--- config.mk ---
export PLATFORM = ihp-sg13g2
export DESIGN_NAME = wbk_stage
export DESIGN_NICKNAME = d
export VERILOG_FILES = /design/src/rtl/wbk_pkg.sv /design/src/rtl/wbk_watchdog.sv /design/src/rtl/wbk_stage.sv
export SDC_FILE = /design/constraint.sdc
export NUM_CORES = 1
export LEC_CHECK = 0
export BUFFER_PORTS_ARGS = -buffer_cell sg13g2_buf_4
export CORE_MARGIN = 24
export CORE_UTILIZATION = 45
export DETAILED_ROUTE_END_ITERATION = 12
export GPL_ROUTABILITY_DRIVEN = 0
export PLACE_DENSITY_LB_ADDON = 0.2
export SLEW_MARGIN = 40
export SYNTH_ARGS = -nofsm -noshare
export SYNTH_HDL_FRONTEND = slang
export SYNTH_SLANG_ARGS = --single-unit
--- constraint.sdc ---
create_clock -name clk -period 1.9 [get_ports clk]
set_input_delay 0.57 -clock clk [delete_from_list [all_inputs] [get_ports clk]]
set_output_delay 0.57 -clock clk [all_outputs]
set_load 0.01 [all_outputs]
--- src/rtl/wbk_pkg.sv ---
// +----------------------------------------------------------------------+
// | Module   : wbk_pkg                                                   |
// | Purpose  : Shared types and constants for the writeback stage.       |
// | Revision : 1.0                                                       |
// +----------------------------------------------------------------------+
`default_nettype none

package wbk_pkg;

    typedef enum logic [0:0] {
        S_RUN       = 1'b0,
        S_WAIT_MULT = 1'b1
    } wbk_state_t;

    typedef enum logic [1:0] {
        SRC_MEM  = 2'd0,
        SRC_MULT = 2'd1,
        SRC_CSR  = 2'd2
    } wbk_src_t;

    localparam logic [5:0] REG_ZERO = 6'd0;

    // CSR instructions return the old CSR value even if also tagged as mult.
    function automatic wbk_src_t wbk_sel_src(input logic csr_en, input logic mult);
        wbk_src_t src;
        if (csr_en)
            src = SRC_CSR;
        else if (mult)
            src = SRC_MULT;
        else
            src = SRC_MEM;
        return src;
    endfunction

endpackage

`default_nettype wire

--- src/rtl/wbk_watchdog.sv ---
// +----------------------------------------------------------------------+
// | Module   : wbk_watchdog                                              |
// | Purpose  : Stall-cycle counter with a sticky timeout flag.           |
// | Revision : 1.0                                                       |
// +----------------------------------------------------------------------+
`default_nettype none

module wbk_watchdog #(
    parameter int MULT_TIMEOUT = 64
) (
    input  logic clk,
    input  logic reset_n,
    input  logic run,
    input  logic clear,
    output logic timeout
);

    localparam int                c_WD_W  = $clog2(MULT_TIMEOUT + 1);
    localparam logic [c_WD_W-1:0] c_LIMIT = c_WD_W'(MULT_TIMEOUT);

    logic [c_WD_W-1:0] r_cnt;

    // Counter saturates at the limit so a long wait never wraps it back.
    always_ff @(posedge clk or negedge reset_n) begin
        if (!reset_n) begin
            r_cnt   <= '0;
            timeout <= 1'b0;
        end else if (clear) begin
            r_cnt <= '0;
        end else if (run && (r_cnt != c_LIMIT)) begin
            r_cnt <= r_cnt + 1'b1;
            if (r_cnt == (c_LIMIT - 1'b1))
                timeout <= 1'b1;
        end
    end

endmodule

`default_nettype wire

--- src/rtl/wbk_stage.sv ---
// +----------------------------------------------------------------------+
// | Module   : wbk_stage                                                 |
// | Purpose  : Writeback stage: drains mem2wbk, joins multiplier results,|
// |            drives the register-file write port and decode bypass.    |
// |            Optional WBK_PERF_EN adds a stall-cycle counter output.   |
// | Revision : 1.0                                                       |
// +----------------------------------------------------------------------+
`default_nettype none

module wbk_stage
    import wbk_pkg::*;
#(
    parameter int MULT_TIMEOUT = 64,
    parameter int CNT_W        = 64
) (
    input  logic             clk,
    input  logic             reset_n,
    input  logic [31:0]      MEM_RES_RM,
    input  logic [5:0]       MEM_DEST_RM,
    input  logic             WB_RM,
    input  logic             CSR_WENABLE_RM,
    input  logic [31:0]      CSR_RDATA_RM,
    input  logic             MULT_INST_RM,
    input  logic             MEM2WBK_EMPTY_SM,
    output logic             MEM2WBK_POP_SW,
    input  logic [31:0]      MULT_RES_RX2,
    input  logic             X22WBK_EMPTY_SX2,
    output logic             X22WBK_POP_SW,
    output logic [31:0]      WBK_DATA_SW,
    output logic [5:0]       WBK_DEST_SW,
    output logic             WBK_EN_SW,
    output logic [31:0]      BP_DATA_RW,
    output logic [5:0]       BP_DEST_RW,
    output logic             BP_VALID_RW,
    output logic             WBK_STALL_SW,
    output logic             MULT_TIMEOUT_RW,
    output logic [CNT_W-1:0] COMMIT_CNT_RW
`ifdef WBK_PERF_EN
    ,
    output logic [31:0]      MULT_WAIT_CNT_RW
`endif
);

    wbk_state_t r_state;
    wbk_src_t   w_src;
    logic       w_head_v;
    logic       w_x2_v;
    logic       w_pop_mem;
    logic       w_pop_x2;
    logic       w_stall;

    // Qualifying with reset_n keeps every pop and write quiet while reset is held.
    assign w_head_v  = !MEM2WBK_EMPTY_SM && reset_n;
    assign w_x2_v    = !X22WBK_EMPTY_SX2;
    assign w_pop_mem = w_head_v && (!MULT_INST_RM || w_x2_v);
    assign w_pop_x2  = w_head_v && MULT_INST_RM && w_x2_v;
    assign w_stall   = w_head_v && MULT_INST_RM && !w_x2_v;

    assign MEM2WBK_POP_SW = w_pop_mem;
    assign X22WBK_POP_SW  = w_pop_x2;
    assign WBK_STALL_SW   = w_stall;

    assign w_src = wbk_sel_src(CSR_WENABLE_RM, MULT_INST_RM);

    always_comb begin
        WBK_DATA_SW = MEM_RES_RM;
        case (w_src)
            SRC_CSR:  WBK_DATA_SW = CSR_RDATA_RM;
            SRC_MULT: WBK_DATA_SW = MULT_RES_RX2;
            default:  WBK_DATA_SW = MEM_RES_RM;
        endcase
    end

    assign WBK_DEST_SW = MEM_DEST_RM;
    assign WBK_EN_SW   = w_pop_mem && WB_RM && (MEM_DEST_RM != REG_ZERO);

    always_ff @(posedge clk or negedge reset_n) begin
        if (!reset_n) begin
            r_state <= S_RUN;
        end else begin
            case (r_state)
                S_RUN:       if (w_stall)  r_state <= S_WAIT_MULT;
                S_WAIT_MULT: if (w_pop_x2) r_state <= S_RUN;
                default:     r_state <= S_RUN;
            endcase
        end
    end

    always_ff @(posedge clk or negedge reset_n) begin
        if (!reset_n) begin
            BP_VALID_RW   <= 1'b0;
            BP_DATA_RW    <= '0;
            BP_DEST_RW    <= '0;
            COMMIT_CNT_RW <= '0;
        end else begin
            BP_VALID_RW <= WBK_EN_SW;
            if (WBK_EN_SW) begin
                BP_DATA_RW <= WBK_DATA_SW;
                BP_DEST_RW <= WBK_DEST_SW;
            end
            if (w_pop_mem)
                COMMIT_CNT_RW <= COMMIT_CNT_RW + CNT_W'(1);
        end
    end

    // Watchdog counts every stalled cycle, including the one that enters the wait.
    wbk_watchdog #(
        .MULT_TIMEOUT (MULT_TIMEOUT)
    ) u_watchdog (
        .clk     (clk),
        .reset_n (reset_n),
        .run     (w_stall),
        .clear   (w_pop_x2),
        .timeout (MULT_TIMEOUT_RW)
    );

`ifdef WBK_PERF_EN
    always_ff @(posedge clk or negedge reset_n) begin
        if (!reset_n)
            MULT_WAIT_CNT_RW <= '0;
        else if (w_stall && (MULT_WAIT_CNT_RW != 32'hFFFF_FFFF))
            MULT_WAIT_CNT_RW <= MULT_WAIT_CNT_RW + 32'd1;
    end
`endif

endmodule

`default_nettype wire

== Yosys cells after proc, flatten, opt, wreduce, memory -nomap -nowiden ==
Cells that the tools add are included.
Cells by class
  add/sub/neg operators: 2
  eq/ne operators: 4
  muxes and demuxes: 5
  bitwise gates (word level): 1
  reduce and logical (&&, ||, !) cells: 15
Operators by type and width (number)
  64-bit by 1-bit adder with 64-bit output (second input constant): 1
  32-bit case mux with 2 select lines: 1
  7-bit two-way mux: 2
  1-bit logical AND: 8
  7-bit by 1-bit adder with 7-bit output (second input constant): 1
  7-bit by 6-bit equality test with 1-bit output (second input constant): 1
  7-bit inequality test (second input constant): 1
  6-bit nonzero test: 1
  1-bit zero test: 3
  3-bit AND reduction: 1
  2-bit by 1-bit equality test with 1-bit output (second input constant): 1
  2-bit equality test (second input constant): 1
  2-bit two-way mux: 1
  2-bit nonzero test: 1
  1-bit logical OR: 1
  1-bit two-way mux: 1
  1-bit inverter: 1
Storage, ports and cells
  register bits: 111
  bits of input ports: 109
  output and inout bits: 146

== Longest topological paths before layout ==
Gate-level depths: netlist of run 1.
  depth after elaboration: 7
  depth in mapped cells: 8

== Cells and area by module ==
From an unflattened synthesis of run 1, not the netlist that was laid out.
Second synthesis, totals
  cell total of the unflattened synthesis: 550
  area, all modules: 10091.7 um^2
Modules (own cells, without submodules)
  wbk_stage: times used 1, cells each 512, area an instance 9391.3 um^2, seq. area each 5045.8 um^2
  wbk_watchdog: times used 1, cells each 38, area an instance 700.4 um^2, seq. area each 391.9 um^2

== Worst setup path before layout of run 1 ==
Ideal clock, no wire load.
  kind: input to output
  start: in MEM2WBK_EMPTY_SM
  end: out WBK_EN_SW
  arrival time: 1.217 ns
  data required time: 1.330 ns
  setup slack: 0.113 ns
  stages on the path: 7
  path buffers: 3
  path through: nand2b_1 buf_4 nor2_2 nand3_1 buf_1 buf_4 inv_1
Between the ends
  cells in the longest elaborated chain, start to end: 5
Ends and longest elaborated chain
  start, declared: RTL line wbk_stage.sv:24  | input logic MEM2WBK_EMPTY_SM,
  1-bit zero test: RTL line wbk_stage.sv:53  | assign w_head_v = !MEM2WBK_EMPTY_SM && reset_n;
  1-bit logical AND: RTL line wbk_stage.sv:53
  1-bit logical AND: RTL line wbk_stage.sv:55  | assign w_pop_mem = w_head_v && (!MULT_INST_RM || w_x2_v);
  named net MEM2WBK_POP_SW: RTL line wbk_stage.sv:25  | output logic MEM2WBK_POP_SW,
  1-bit logical AND (2 in a row): RTL line wbk_stage.sv:75  | assign WBK_EN_SW = w_pop_mem && WB_RM && (MEM_DEST_RM != REG_ZERO);
  end, declared: RTL line wbk_stage.sv:31  | output logic WBK_EN_SW,
The timed path passes the listed nets, and every way through them passes these cells.

== Worst setup path in the final report of run 1 ==
  start: in MULT_INST_RM
  end: out WBK_DATA_SW[16]
Between the ends
  cells in the longest elaborated chain, start to end: 4
  elaborated cells on any way between the ends: 5
  classes of those cells: 2 x eq/ne; 3 x mux
Ends and longest elaborated chain
  start, declared: RTL line wbk_stage.sv:23  | input logic MULT_INST_RM,
  1-bit two-way mux (*): RTL line wbk_pkg.sv:28  | else if (mult)
  2-bit two-way mux (*): RTL line wbk_pkg.sv:26  | if (csr_en)
  2-bit by 1-bit equality test with 1-bit output / 2-bit equality test (equally long branches): RTL line wbk_stage.sv:67  | case (w_src)
  32-bit case mux with 2 select lines (*): RTL line wbk_stage.sv:67
  end, declared: RTL line wbk_stage.sv:29  | output logic [31:0] WBK_DATA_SW,
Every way passes the cells marked *; elsewhere a longest branch is shown, timed or not.

==> results of run 1 <==
==> metal layers <==
layer	wire, µm	vias up	global-route usage, %
Metal1	-	2656	-
Metal2	16010	2379	24.80
Metal3	12300	79	14.57
Metal4	734	0	0.2676
Metal5	0	-	0
==> worst max-delay path, stage by stage <==
cell     delay [ns]
buf_8          0.07
inv_2          0.05
buf_8          0.09
buf_1          0.09
a21oi_1        0.09
o21ai_1        0.15
buf_4          0.14
==> kinds of logic after synthesis <==
group / count (synthesis)
buffers and inverters: 61
DFF: 111
xor gates and xnor gates: 70
and+or+nand+nor: 210
muxes: 37
AOI/OAI and AO/OA: 68
==> Yosys cell counts <==
cell type / instances / area share [%]
nor3_2: 6 / 0.94
and3_1: 4 / 0.49
inv_1: 19 / 1.0
and4_1: 5 / 0.70
nand2_1: 53 / 3.7
nor4_2: 11 / 2.3
o21ai_1: 35 / 3.1
nor3_1: 12 / 1.0
nor2_1: 21 / 1.5
nor2_2: 3 / 0.31
nor4_1: 5 / 0.52
mux2_1: 37 / 6.5
buf_8: 3 / 0.68
dfrbpq_1: 111 / 52
buf_1: 21 / 1.5
buf_16: 1 / 0.44
nor2b_1: 1 / 0.087
xnor2_1: 36 / 5.0
nand4_1: 20 / 2.1
buf_4: 11 / 1.5
buf_2: 6 / 0.52
a21oi_1: 33 / 2.9
nand3b_1: 2 / 0.24
or2_1: 3 / 0.26
xor2_1: 34 / 4.8
nand3_1: 23 / 2.0
and3_2: 1 / 0.12
and2_1: 39 / 3.4
nand2b_1: 1 / 0.087
==> power groups by stage <==
stage / Clock (W) / Combinational, W / Sequential, W
2_1_floorplan: 0 / 0.000267 / 0.00363
3_3_place_gp: 0 / 0.000987 / 0.00362
3_5_place_dp: 0 / 0.00100 / 0.00362
4_1_cts: 0.00193 / 0.00100 / 0.00360
5_1_grt: 0.00201 / 0.00107 / 0.00363
6_report: 0.00191 / 0.000989 / 0.00360
==> state kept, by name, summed over array words and instances (netlist names) <==
name,flops
BP_DATA_RW,32
BP_DEST_RW,6
BP_VALID_RW,1
COMMIT_CNT_RW,64
u_watchdog.r_cnt,7
u_watchdog.timeout,1
==> area by class of cell <==
| class | instances | area [µm²] |
|---|---|---|
| inverter | 19 | 105.2 |
| clock buffer | 17 | 749.3 |
| multi-input combinational | 385 | 4362 |
| fill | 1028 | 7007 |
| sequential | 111 | 5438 |
| timing repair buffer | 364 | 4694 |
| clock inverter | 1 | 5.443 |
==> per-stage QoR <==
stage	instance area, µm²	setup WS (ns)
finish	15350	0.07010
global placement	14540	-0.01279
CTS	15300	0.001112
floorplan	10390	0.1128
detailed placement	14540	-0.007645
global route	15350	0.01109
==> worst paths after layout <==
kind	startpoint	endpoint	cells past startpoint
max	MULT_INST_RM	WBK_DATA_SW[16]	7
min	COMMIT_CNT_RW[21]	COMMIT_CNT_RW[21]	1
max reg2reg	COMMIT_CNT_RW[30]	COMMIT_CNT_RW[63]	6
min reg2reg	COMMIT_CNT_RW[21]	COMMIT_CNT_RW[21]	1
max in group asynchronous	reset_n	COMMIT_CNT_RW[25]	6
min in group asynchronous	reset_n	COMMIT_CNT_RW[58]	2
==> cell usage in the layout, fill, tap and decap left out, types with 3 or more instances in the layout <==
master,n
nor4_2,11
buf_4,259
nand3_1,23
nor3_2,6
buf_16,17
buf_8,9
or2_1,3
inv_1,19
mux2_1,37
a21oi_1,33
xnor2_1,36
o21ai_1,35
buf_1,94
dfrbpq_1,111
and4_1,5
nor2_2,3
xor2_1,34
nand2_1,53
and2_1,39
nand4_1,20
and3_1,4
nor2_1,21
nor4_1,5
nor3_1,12
==> what timing repair did <==
| action | 4_1_cts | 5_1_grt |
|---|---|---|
| setup buffers | 1 | 5 |
| pin swaps | 1 | 6 |
| gates cloned | 0 | 0 |
| resized for setup | 0 | 3 |
| endpoints found under the setup margin | 1 | 25 |
==> out/qor.yml, run 1 <==
worst_setup_path:
  critPathCaptureType: "output port"
  cp.required_ns: 1.33
  setup.worst_path.start_class: "primary input"
  crit_fanout: 8
  crit_type: "primary input to output port"
  arrival_ns: 1.26
  r2r_slack_ns: 0.27
outcome:
  run_status: "finished with violations"
  violations: "max-fanout violations"
die:
  core_um2: 22360
  nWellTaps: 0
  fp-row-count: 39
  die_x_um: 199.9
  fp.dieArea_um2: 39970
  die_h_um: 199.9
  initial_core_util_pct: 46.45
  ioPinCount: 255
yosys:
  synth_compound_area_share_pct: 5.940
  ys_seq_area_share_pct: 52.36
  avgSynthCellArea_um2: 18.65
  yosys.area_share.simple_pct: 19.81
  syn_nets: 666
  synthMuxAreaShare_pct: 6.464
  ys.warnings.count: 1
  synthXorXnorAreaFrac_pct: 9.783
  ys_ff_latch: 111
  yosysUniqueCellTypes: 29
  synth_comb_area_leader: "simple AND/OR/NAND/NOR gates"
  netlist_instances: 557
  syn_area_um2: 10390
routing:
  drt-vias-per-instance: 5.701
  ant_nets: 0
  routedWlPerCell_um: 32.38
  drt_iter0_markers: 209
  drt_wl_total_um: 29050
  vias: 5114
  dr.pass1.iters: 6
  drcViolationCount: 0
timing:
  timing.hold.ws_ns: 0.2913
  grt_setup_unrepaired: "no"
  fin_tns_setup_ns: 0
  fmaxAchievable_mhz: 546.5
  min_period_ns: 1.830
  hold_viol_final: 0
  setup_viol: 0
  worst_clock_skew_ns: 0.007851
  maxSlewViolCount: 0
  final.period_utilization_pct: 96.31
  slew-limit-headroom_pct: 87.78
  max_slew.worst_pin.slew_ns: 0.3064
  fanout_violations: 1
power:
  power_density_nw_per_um2: 423.2
  clock_power_share_pct: 29.4
  cellInternalPower_w: 0.005315
  vdd_drop_max_v: 0.004677
  pwr-share-comb_pct: 15.2
  p_sw_share_pct: 18.19
  p_seq_share_pct: 55.4
  power_w: 0.006498
  p_leak_nw: 579.8
  switchingPower_w: 0.001182
global_routing:
  grt.total_usage_pct: 9.619
  antenna_found_initial: 0
  grt_pass1_vias: 5413
  grt-ovfl-total: 0
  grt_start_max_net_pins: 17
  grt_pass1_wl_um: 42470
clock_network:
  ctsHtreeMaxLevel: 4
  clk_path_buf_depth: 2
  cts_root_buffer: "buf_8"
  insertion_delay_ns: 0.29
  clkTransAtPathRegs_ns: 0.03
  cts_buffers: 17
  cts.sinks: 111
  cts_hold_buf: 0
  cts_tree: "built"
final_layout:
  fin_cells: 897
  layout.nets: 1007
  synthToLayoutAreaGrowth_pct: 47.83
  final_util_pct: 68.66
  drive_gt1_share_pct: 34.45
  antenna_cells: 0
hold_path:
  hold_path_class: "register to register"
placed_design:
  dpl.hpwl_um: 24940
  portBuffers: 254
  dp_cells: 873
run:
  maxCapViolations: 0
Power figures use the tool's default switching activity.
==> run 2: changes to the inputs <==
--- a/config.mk
+++ b/config.mk
@@ -11,7 +11,8 @@
 export DETAILED_ROUTE_END_ITERATION = 12
 export GPL_ROUTABILITY_DRIVEN = 0
 export PLACE_DENSITY_LB_ADDON = 0.2
-export SLEW_MARGIN = 40
+export REMOVE_ABC_BUFFERS = 1
+export SLEW_MARGIN = 20
 export SYNTH_ARGS = -nofsm -noshare
 export SYNTH_HDL_FRONTEND = slang
 export SYNTH_SLANG_ARGS = --single-unit
==> constraint.sdc (replaced) <==
create_clock -name clk -period 1.9 [get_ports clk]
set_input_delay 0.095 -clock clk [delete_from_list [all_inputs] [get_ports clk]]
set_output_delay 0.095 -clock clk [all_outputs]
set_load 0.01 [all_outputs]
==> run 2 against run 1 <==
The run still ends with max-fanout violations unresolved. Flip-flop and latch count stayed put. Core utilization shrank 2.1 points. Worst setup slack gained 0.14 ns. Hold slack got worse by 0.20 ns. First-iteration DRC count rose by 2.4%. Clock-buffer cell count is the same. Non-clock buffer count down 47. Sequential power barely moved. Clock power barely moved. Fmax rose by 8.5%. Critical path depth unchanged. Register-to-register slack got worse by 0.06 ns. Critical endpoint is now COMMIT_CNT_RW[58]. Highest routed layer unchanged.
==> out/qor.yml, run 2 (synthesis results as in run 1) <==
global_routing:
  grt-ovfl-total: 0  # unchanged
  grt.total_usage_pct: 9.047  # -0.57 points
  grt_pass1_vias: 5328  # -1.6%
  antenna_found_initial: 0  # unchanged
  grt_start_max_net_pins: 17  # unchanged
  grt_pass1_wl_um: 39780  # -6.3%
die:
  initial_core_util_pct: 46.45  # unchanged
  ioPinCount: 255  # unchanged
  fp-row-count: 39  # unchanged
  core_um2: 22360  # unchanged
  die_x_um: 199.9  # unchanged
  die_h_um: 199.9  # unchanged
  nWellTaps: 0  # unchanged
  fp.dieArea_um2: 39970  # unchanged
worst_setup_path:
  reg2reg_depth: 7  # +1
  cp_num_buf_inv: 2  # -3
  crit_fanout: 8  # unchanged
  crit_cells: 7  # unchanged
  crit_path_top_delay_cell: "dfrbpq_1"
  r2r_slack_ns: 0.21  # -0.06 ns
  crit_chain: "nand4_1 -> nor3_2 -> nand4_1 -> buf_1 -> buf_1 -> nor4_2 -> xor2_1"
  critPathTopFamily: "simple AND/OR/NAND/NOR gates"
  r2r_start: "COMMIT_CNT_RW[0]"
  crit_type: "register to register"
  critPathLaunch: "COMMIT_CNT_RW[0]"
  critPathCaptureType: "register"
  max_stage_delay_ns: 0.24  # +0.09 ns
  arrival_ns: 1.85  # +0.59 ns
  cp.required_ns: 2.07  # +0.74 ns
  setup.worst_path.start_class: "register"
routing:
  routedWlPerCell_um: 31.69  # -2.1%
  dr_wl_metal4_um: 261  # -64%
  drt_iter0_markers: 214  # +2.4%
  drt_wl_total_um: 26940  # -7.3%
  wl_metal3_um: 14240  # +16%
  dr.pass1.iters: 4  # -2
  wl_metal2_um: 12440  # -22%
  drcViolationCount: 0  # unchanged
  vias: 4827  # -5.6%
  drt-vias-per-instance: 5.679  # -0.39%
  ant_nets: 0  # unchanged
timing:
  worst_clock_skew_ns: 0.003380  # -0.004472 ns
  max_slew.worst_pin.slew_ns: 0.3317  # +0.02530 ns
  fmaxAchievable_mhz: 592.8  # +8.5%
  fanout_violations: 1  # unchanged
  hold_viol_final: 0  # unchanged
  min_period_ns: 1.687  # -0.1430 ns
  setup_viol: 0  # unchanged
  grt_setup_unrepaired: "no"
  slew-limit-headroom_pct: 86.77  # -1.0 points
  final.period_utilization_pct: 88.78  # -7.5 points
  maxSlewViolCount: 0  # unchanged
power:
  power_density_nw_per_um2: 430.3  # +1.7%
  vdd_drop_max_v: 0.006047  # +29%
  power_w: 0.006401  # -1.5%
  p_leak_nw: 612.2  # +5.6%
hold_path:
  hold_path_class: "primary input to register"
  hold_depth: 3  # +2
  hold_start: "X22WBK_EMPTY_SX2"
final_layout:
  layout_common_cells: "buf_4, dfrbpq_1, buf_1, nand2_1, and2_1"
  final-seq-area_um2: 5438  # unchanged
  synthToLayoutAreaGrowth_pct: 43.24
  final_area_um2: 14880  # -3.1%
  reg_top3: "COMMIT_CNT_RW x64, BP_DATA_RW x32, u_watchdog.r_cnt x7"
  mostFrequentLayoutCell: "buf_4"
  largest_reg_flops: 64  # unchanged
  multi_input_area_um2: 4362  # unchanged
  max_flop_register: "COMMIT_CNT_RW"
  drive_gt1_share_pct: 34.47  # about the same
  antenna_cells: 0  # unchanged
  layout.nets: 960  # -4.7%
  nFillCells: 1010  # -1.8%
clock_network:
  cts_resized: 0  # unchanged
  cts_tree: "built"
  clk_path_buf_depth: 2  # unchanged
  cts.sinks: 111  # unchanged
  clkTransAtPathRegs_ns: 0.03  # about the same
  ctsHtreeMaxLevel: 4  # unchanged
  insertion_delay_ns: 0.29  # about the same
  post-cts-setup-buffers: 0  # -1
  cts_buffers: 17  # unchanged
  cts_root_buffer: "buf_8"
placed_design:
  placed_area_um2: 13990  # -3.8%
  portBuffers: 254  # unchanged
  dpl.hpwl_um: 23040  # -7.6%
outcome:
  run_status: "finished with violations"
  violations: "max-fanout violations"
run:
  maxCapViolations: 0  # unchanged
-- run 2: cell types whose count changed in the layout (fill, tap and decap cells not counted), sizes merged --
| cell | delta |
|---|---|
| dlygate4sd3 | +8 |
| buf | -55 |
-- run 2: metrics by stage --
stage | cells | hold WS, ns | TNS, ns | utilization [%] | worst slack (ns)
floorplan | 515 | 0.1900 | -10.28 | - | -0.3110
global placement | 824 | 0.2708 | 0 | 62.57 | 0.2976
detailed placement | 824 | 0.2726 | 0 | 62.57 | 0.1962
CTS | 850 | 0.06391 | 0 | 66.53 | 0.2020
global route | 850 | 0.07163 | 0 | 66.53 | 0.06823
finish | 850 | 0.08682 | 0 | 66.53 | 0.2131
-- run 2: final timing paths --
kind                                            end
worst min-delay path            u_watchdog.r_cnt[5]
worst min register to register    COMMIT_CNT_RW[63]
worst max-delay path              COMMIT_CNT_RW[58]
max in group asynchronous            BP_DATA_RW[29]
min in group asynchronous       u_watchdog.r_cnt[4]
worst max register to register    COMMIT_CNT_RW[58]
-- run 2: layout make-up --
cell class / count / share of cell area, %
clock inverters: 1 / 0.03659
repair buffers: 317 / 28.36
clock buffers: 17 / 5.037
multi-input cells: 385 / 29.32
inverters: 19 / 0.6952
flip-flops and latches: 111 / 36.55
-- run 2: repair_timing --
action	in CTS	in global routing
endpoints found under the hold margin	8	0
hold buffers	8	0
endpoints found under the setup margin	0	0
-- run 2: power breakdown --
group          total [W]  switching, W  internal [W]
Sequential       0.00359      0.000131       0.00346
Clock            0.00188      0.000620       0.00126
Combinational   0.000926      0.000367      0.000559
Total            0.00640       0.00112       0.00528
-- run 2: routing by layer --
layer / up-vias / track usage [%] / share of wire (%)
Metal1: 2560 / - / -
Metal2: 2213 / 19.41 / 46
Metal3: 54 / 16.95 / 53
Metal4: 0 / 0 / 0.97
Metal5: - / 0 / 0
-- run 2: worst register-to-register path: stages (launching register included) --
cell and delay, ns:
dfrbpq_1 0.24, nand4_1 0.14, nor3_2 0.23, nand4_1 0.20, buf_1 0.21, buf_1 0.23
nor4_2 0.19, xor2_1 0.13
==> run 3: changes to the inputs <==
--- a/config.mk
+++ b/config.mk
@@ -5,6 +5,7 @@
 export SDC_FILE = /design/constraint.sdc
 export NUM_CORES = 1
 export LEC_CHECK = 0
+export ABC_AREA = 1
 export BUFFER_PORTS_ARGS = -buffer_cell sg13g2_buf_4
 export CORE_MARGIN = 24
 export CORE_UTILIZATION = 45
==> constraint.sdc (replaced) <==
create_clock -name clk -period 1.85 [get_ports clk]
set_input_delay 0.0925 -clock clk [delete_from_list [all_inputs] [get_ports clk]]
set_output_delay 0.0925 -clock clk [all_outputs]
set_load 0.01 [all_outputs]
==> run 3 against run 2 <==
The run still ends with max-fanout violations unresolved. Global-route usage is 0.19 points higher. Largest cell class unchanged. Cell count is 7.1% higher. Critical endpoint is now COMMIT_CNT_RW[32]. Final area is 0.13% lower. Non-clock buffer count is 19 higher. Largest power group unchanged. Via count is 2.4% higher. Register-to-register slack worse by 0.08 ns. Core utilization is 3.7 points higher. Clock-buffer cell count stayed put. Die area is 4.3% lower. Synthesized cell count is 3.8% higher. First-iteration DRC count is 22% lower.
==> out/qor.yml, run 3 <==
die:
  die_x_um: 195.6  # -2.2%
  ioPinCount: 255  # unchanged
  core_um2: 21170  # -5.3%
  initial_core_util_pct: 46.31  # -0.13 points
  die_h_um: 195.6  # -2.2%
  fp.dieArea_um2: 38260  # -4.3%
  nWellTaps: 0  # unchanged
  fp-row-count: 38  # -2.6%
timing:
  min_period_ns: 1.717  # +0.03035 ns
  setup_viol: 0  # unchanged
  hold_viol_final: 0  # unchanged
  fmaxAchievable_mhz: 582.3  # -1.8%
  fin_tns_setup_ns: 0  # unchanged
  max_slew.worst_pin.slew_ns: 0.4006  # +0.06889 ns
  worst_clock_skew_ns: 0.003513  # +0.0001334 ns
  slew-limit-headroom_pct: 84.02  # -2.7 points
  final.period_utilization_pct: 92.82  # +4.0 points
  maxSlewViolCount: 0  # unchanged
  fanout_violations: 1  # unchanged
routing:
  ant_nets: 0  # unchanged
  drt-vias-per-instance: 5.434  # -4.3%
  drcViolationCount: 0  # unchanged
  drt_wl_total_um: 27150  # +0.77%
  dr_wl_metal4_um: 202  # -23%
  drt_iter0_markers: 167  # -22%
  wl_metal3_um: 13990  # -1.8%
  wl_metal2_um: 12960  # +4.1%
  dr.pass1.iters: 4  # unchanged
  vias: 4945  # +2.4%
  routedWlPerCell_um: 29.83  # -5.9%
yosys:
  syn_area_um2: 9803  # -5.6%
  yosysUniqueCellTypes: 23  # -21%
  netlist_instances: 578  # +3.8%
  ys.warnings.count: 1  # unchanged
  avgSynthCellArea_um2: 16.96  # -9.0%
  synthTopCellsByArea: "dfrbpq_1, nand2_1, mux2_1"
  synth_ff_type: "dfrbpq_1"
  synth_top_cell_area_share_pct: 55.47  # +3.1 points
  ys_seq_area_share_pct: 55.47  # +3.1 points
  synth_area_leader_cell: "dfrbpq_1"
  synth_most_common_cell: "nand2_1"
  synth.top_cells.by_count: "nand2_1, dfrbpq_1, nand3_1"
  ys_ff_latch: 111  # unchanged
worst_setup_path:
  crit_chain: "nand2_1 -> nor2_2 -> nand3_1 -> nor3_2 -> nand2_2 -> nor2b_2 -> nand2_2 -> nor3_2 -> nand2_2 -> nor2b_2 -> nand2_2 -> nor2_2 -> nand3_1 -> nand2_1"
  critPathCaptureType: "register"
  r2r_start: "COMMIT_CNT_RW[1]"
  r2r_slack_ns: 0.13  # -0.08 ns
  arrival_ns: 1.89  # +0.04 ns
  crit_fanout: 4  # -4
  regToRegEndpoint: "COMMIT_CNT_RW[32]"
  cp.required_ns: 2.03  # -0.04 ns
  crit_path_top_delay_cell: "dfrbpq_2"
  reg2reg_depth: 14  # +7
  max_stage_delay_ns: 0.20  # -0.04 ns
  cp_common_cell: "nand2_2"
  crit_type: "register to register"
  setup.worst_path.start_class: "register"
power:
  power_w: 0.006641  # +3.7%
  power_density_nw_per_um2: 447.0  # +3.9%
  vdd_drop_max_v: 0.006962  # +15%
  p_leak_nw: 534.6  # -13%
global_routing:
  grt_pass1_vias: 5231  # -1.8%
  grt_pass1_wl_um: 39810  # about the same
  grt.total_usage_pct: 9.238  # +0.19 points
  antenna_found_initial: 0  # unchanged
  grt-ovfl-total: 0  # unchanged
  grt_start_max_net_pins: 17  # unchanged
final_layout:
  layout_common_cells: "buf_4, nand2_1, dfrbpq_1, buf_1, nand3_1"
  layout.nets: 1020  # +6.3%
  reg_top3: "COMMIT_CNT_RW x64, BP_DATA_RW x32, u_watchdog.r_cnt x7"
  final_area_um2: 14860  # -0.13%
  antenna_cells: 0  # unchanged
  synthToLayoutAreaGrowth_pct: 51.55
  max_flop_register: "COMMIT_CNT_RW"
  drive_gt1_share_pct: 35.93  # +1.5 points
  mostFrequentLayoutCell: "buf_4"
  largest_reg_flops: 64  # unchanged
clock_network:
  clk_path_buf_depth: 2  # unchanged
  clkTransAtPathRegs_ns: 0.03  # about the same
  cts_root_buffer: "buf_8"
  cts.sinks: 111  # unchanged
  cts_tree: "built"
  cts_buffers: 17  # unchanged
  ctsHtreeMaxLevel: 4  # unchanged
  insertion_delay_ns: 0.29  # about the same
run:
  maxCapViolations: 0  # unchanged
hold_path:
  hold_depth: 3  # unchanged
  holdPathEnd: "u_watchdog.r_cnt[6]"
  hold_start: "X22WBK_EMPTY_SX2"
  hold_path_class: "primary input to register"
placed_design:
  dpl.hpwl_um: 23220  # +0.77%
  placed_area_um2: 13730  # -1.9%
  portBuffers: 254  # unchanged
outcome:
  violations: "max-fanout violations"
  run_status: "finished with violations"
==> run 3: cell types whose count changed after synthesis, moves of 11 or more <==
cell     change
a21oi_1     -16
and2_1      -39
inv_1       +26
nand2_1     +99
nand3_1     +29
nand4_1     -13
nor2_1      +14
nor2b_1     +11
nor4_2      -11
o21ai_1     -32
xor2_1      -17
==> run 3: worst max-delay path by stage <==
stage                            startpoint           endpoint  depth (start not counted)
after global routing      COMMIT_CNT_RW[13]  COMMIT_CNT_RW[62]                         14
final                      COMMIT_CNT_RW[1]  COMMIT_CNT_RW[32]                         14
after global placement    COMMIT_CNT_RW[22]  COMMIT_CNT_RW[62]                         14
after CTS                           reset_n  COMMIT_CNT_RW[32]                         17
after detailed placement   COMMIT_CNT_RW[1]  COMMIT_CNT_RW[32]                         15
after floorplan            MEM2WBK_EMPTY_SM      BP_DATA_RW[0]                          7
==> run 3: cell families after synthesis <==
logic type	Yosys count	synth area share (%)
flip-flops	111	55.47
buffers and inverters	68	4.275
AND/OR/NAND/NOR	297	24.93
AO/OA/AOI/OAI	21	1.999
multiplexers	36	6.663
XOR/XNOR	45	6.663
==> run 3: timing repair <==
action | in CTS | in global routing
setup endpoints to repair | 2 | 12
hold buffers | 7 | 0
cloned | 0 | 0
setup buffers | 3 | 21
pin swaps | 3 | 17
endpoints found under the hold margin | 8 | 0
gates resized for setup | 0 | 36
==> run 3: where the power goes <==
group | total [W] | switching [W] | internal (W)
Combinational | 0.00100 | 0.000423 | 0.000578
Clock | 0.00195 | 0.000651 | 0.00130
Sequential | 0.00369 | 0.000109 | 0.00359
Total | 0.00664 | 0.00118 | 0.00546
==> run 3: metrics by stage <==
step                      util [%]  hold WS (ns)  setup WS [ns]  std cells
after global routing         70.19       0.06584       -0.03703        910
after CTS                    69.06       0.04384        0.01397        890
after global placement       64.85        0.2794         0.1137        862
final                        70.19       0.05944         0.1328        910
after floorplan                  -        0.1850         0.1433        556
after detailed placement     64.85        0.2783       -0.01942        862
==> run 3: metal layers <==
layer | track usage (%) | share of wire [%]
Metal4 | 0 | 0.74
Metal2 | 20.31 | 48
Metal5 | 0 | 0
Metal3 | 16.92 | 52
==> run 3: final cells by class <==
type	instances	area, µm²
fillers	945	6310
repair buffers	336	4378
clock inverters	1	5.443
flip-flops and latches	111	5478
multi-input cells	399	3993
clock buffers	17	749.3
inverters	46	252.2
==> run 3: worst max-delay path, delay by kind of cell (launching register included) <==
family	cells	cell delay, ns
flip-flops	1	0.20
AND/OR/NAND/NOR	14	1.39
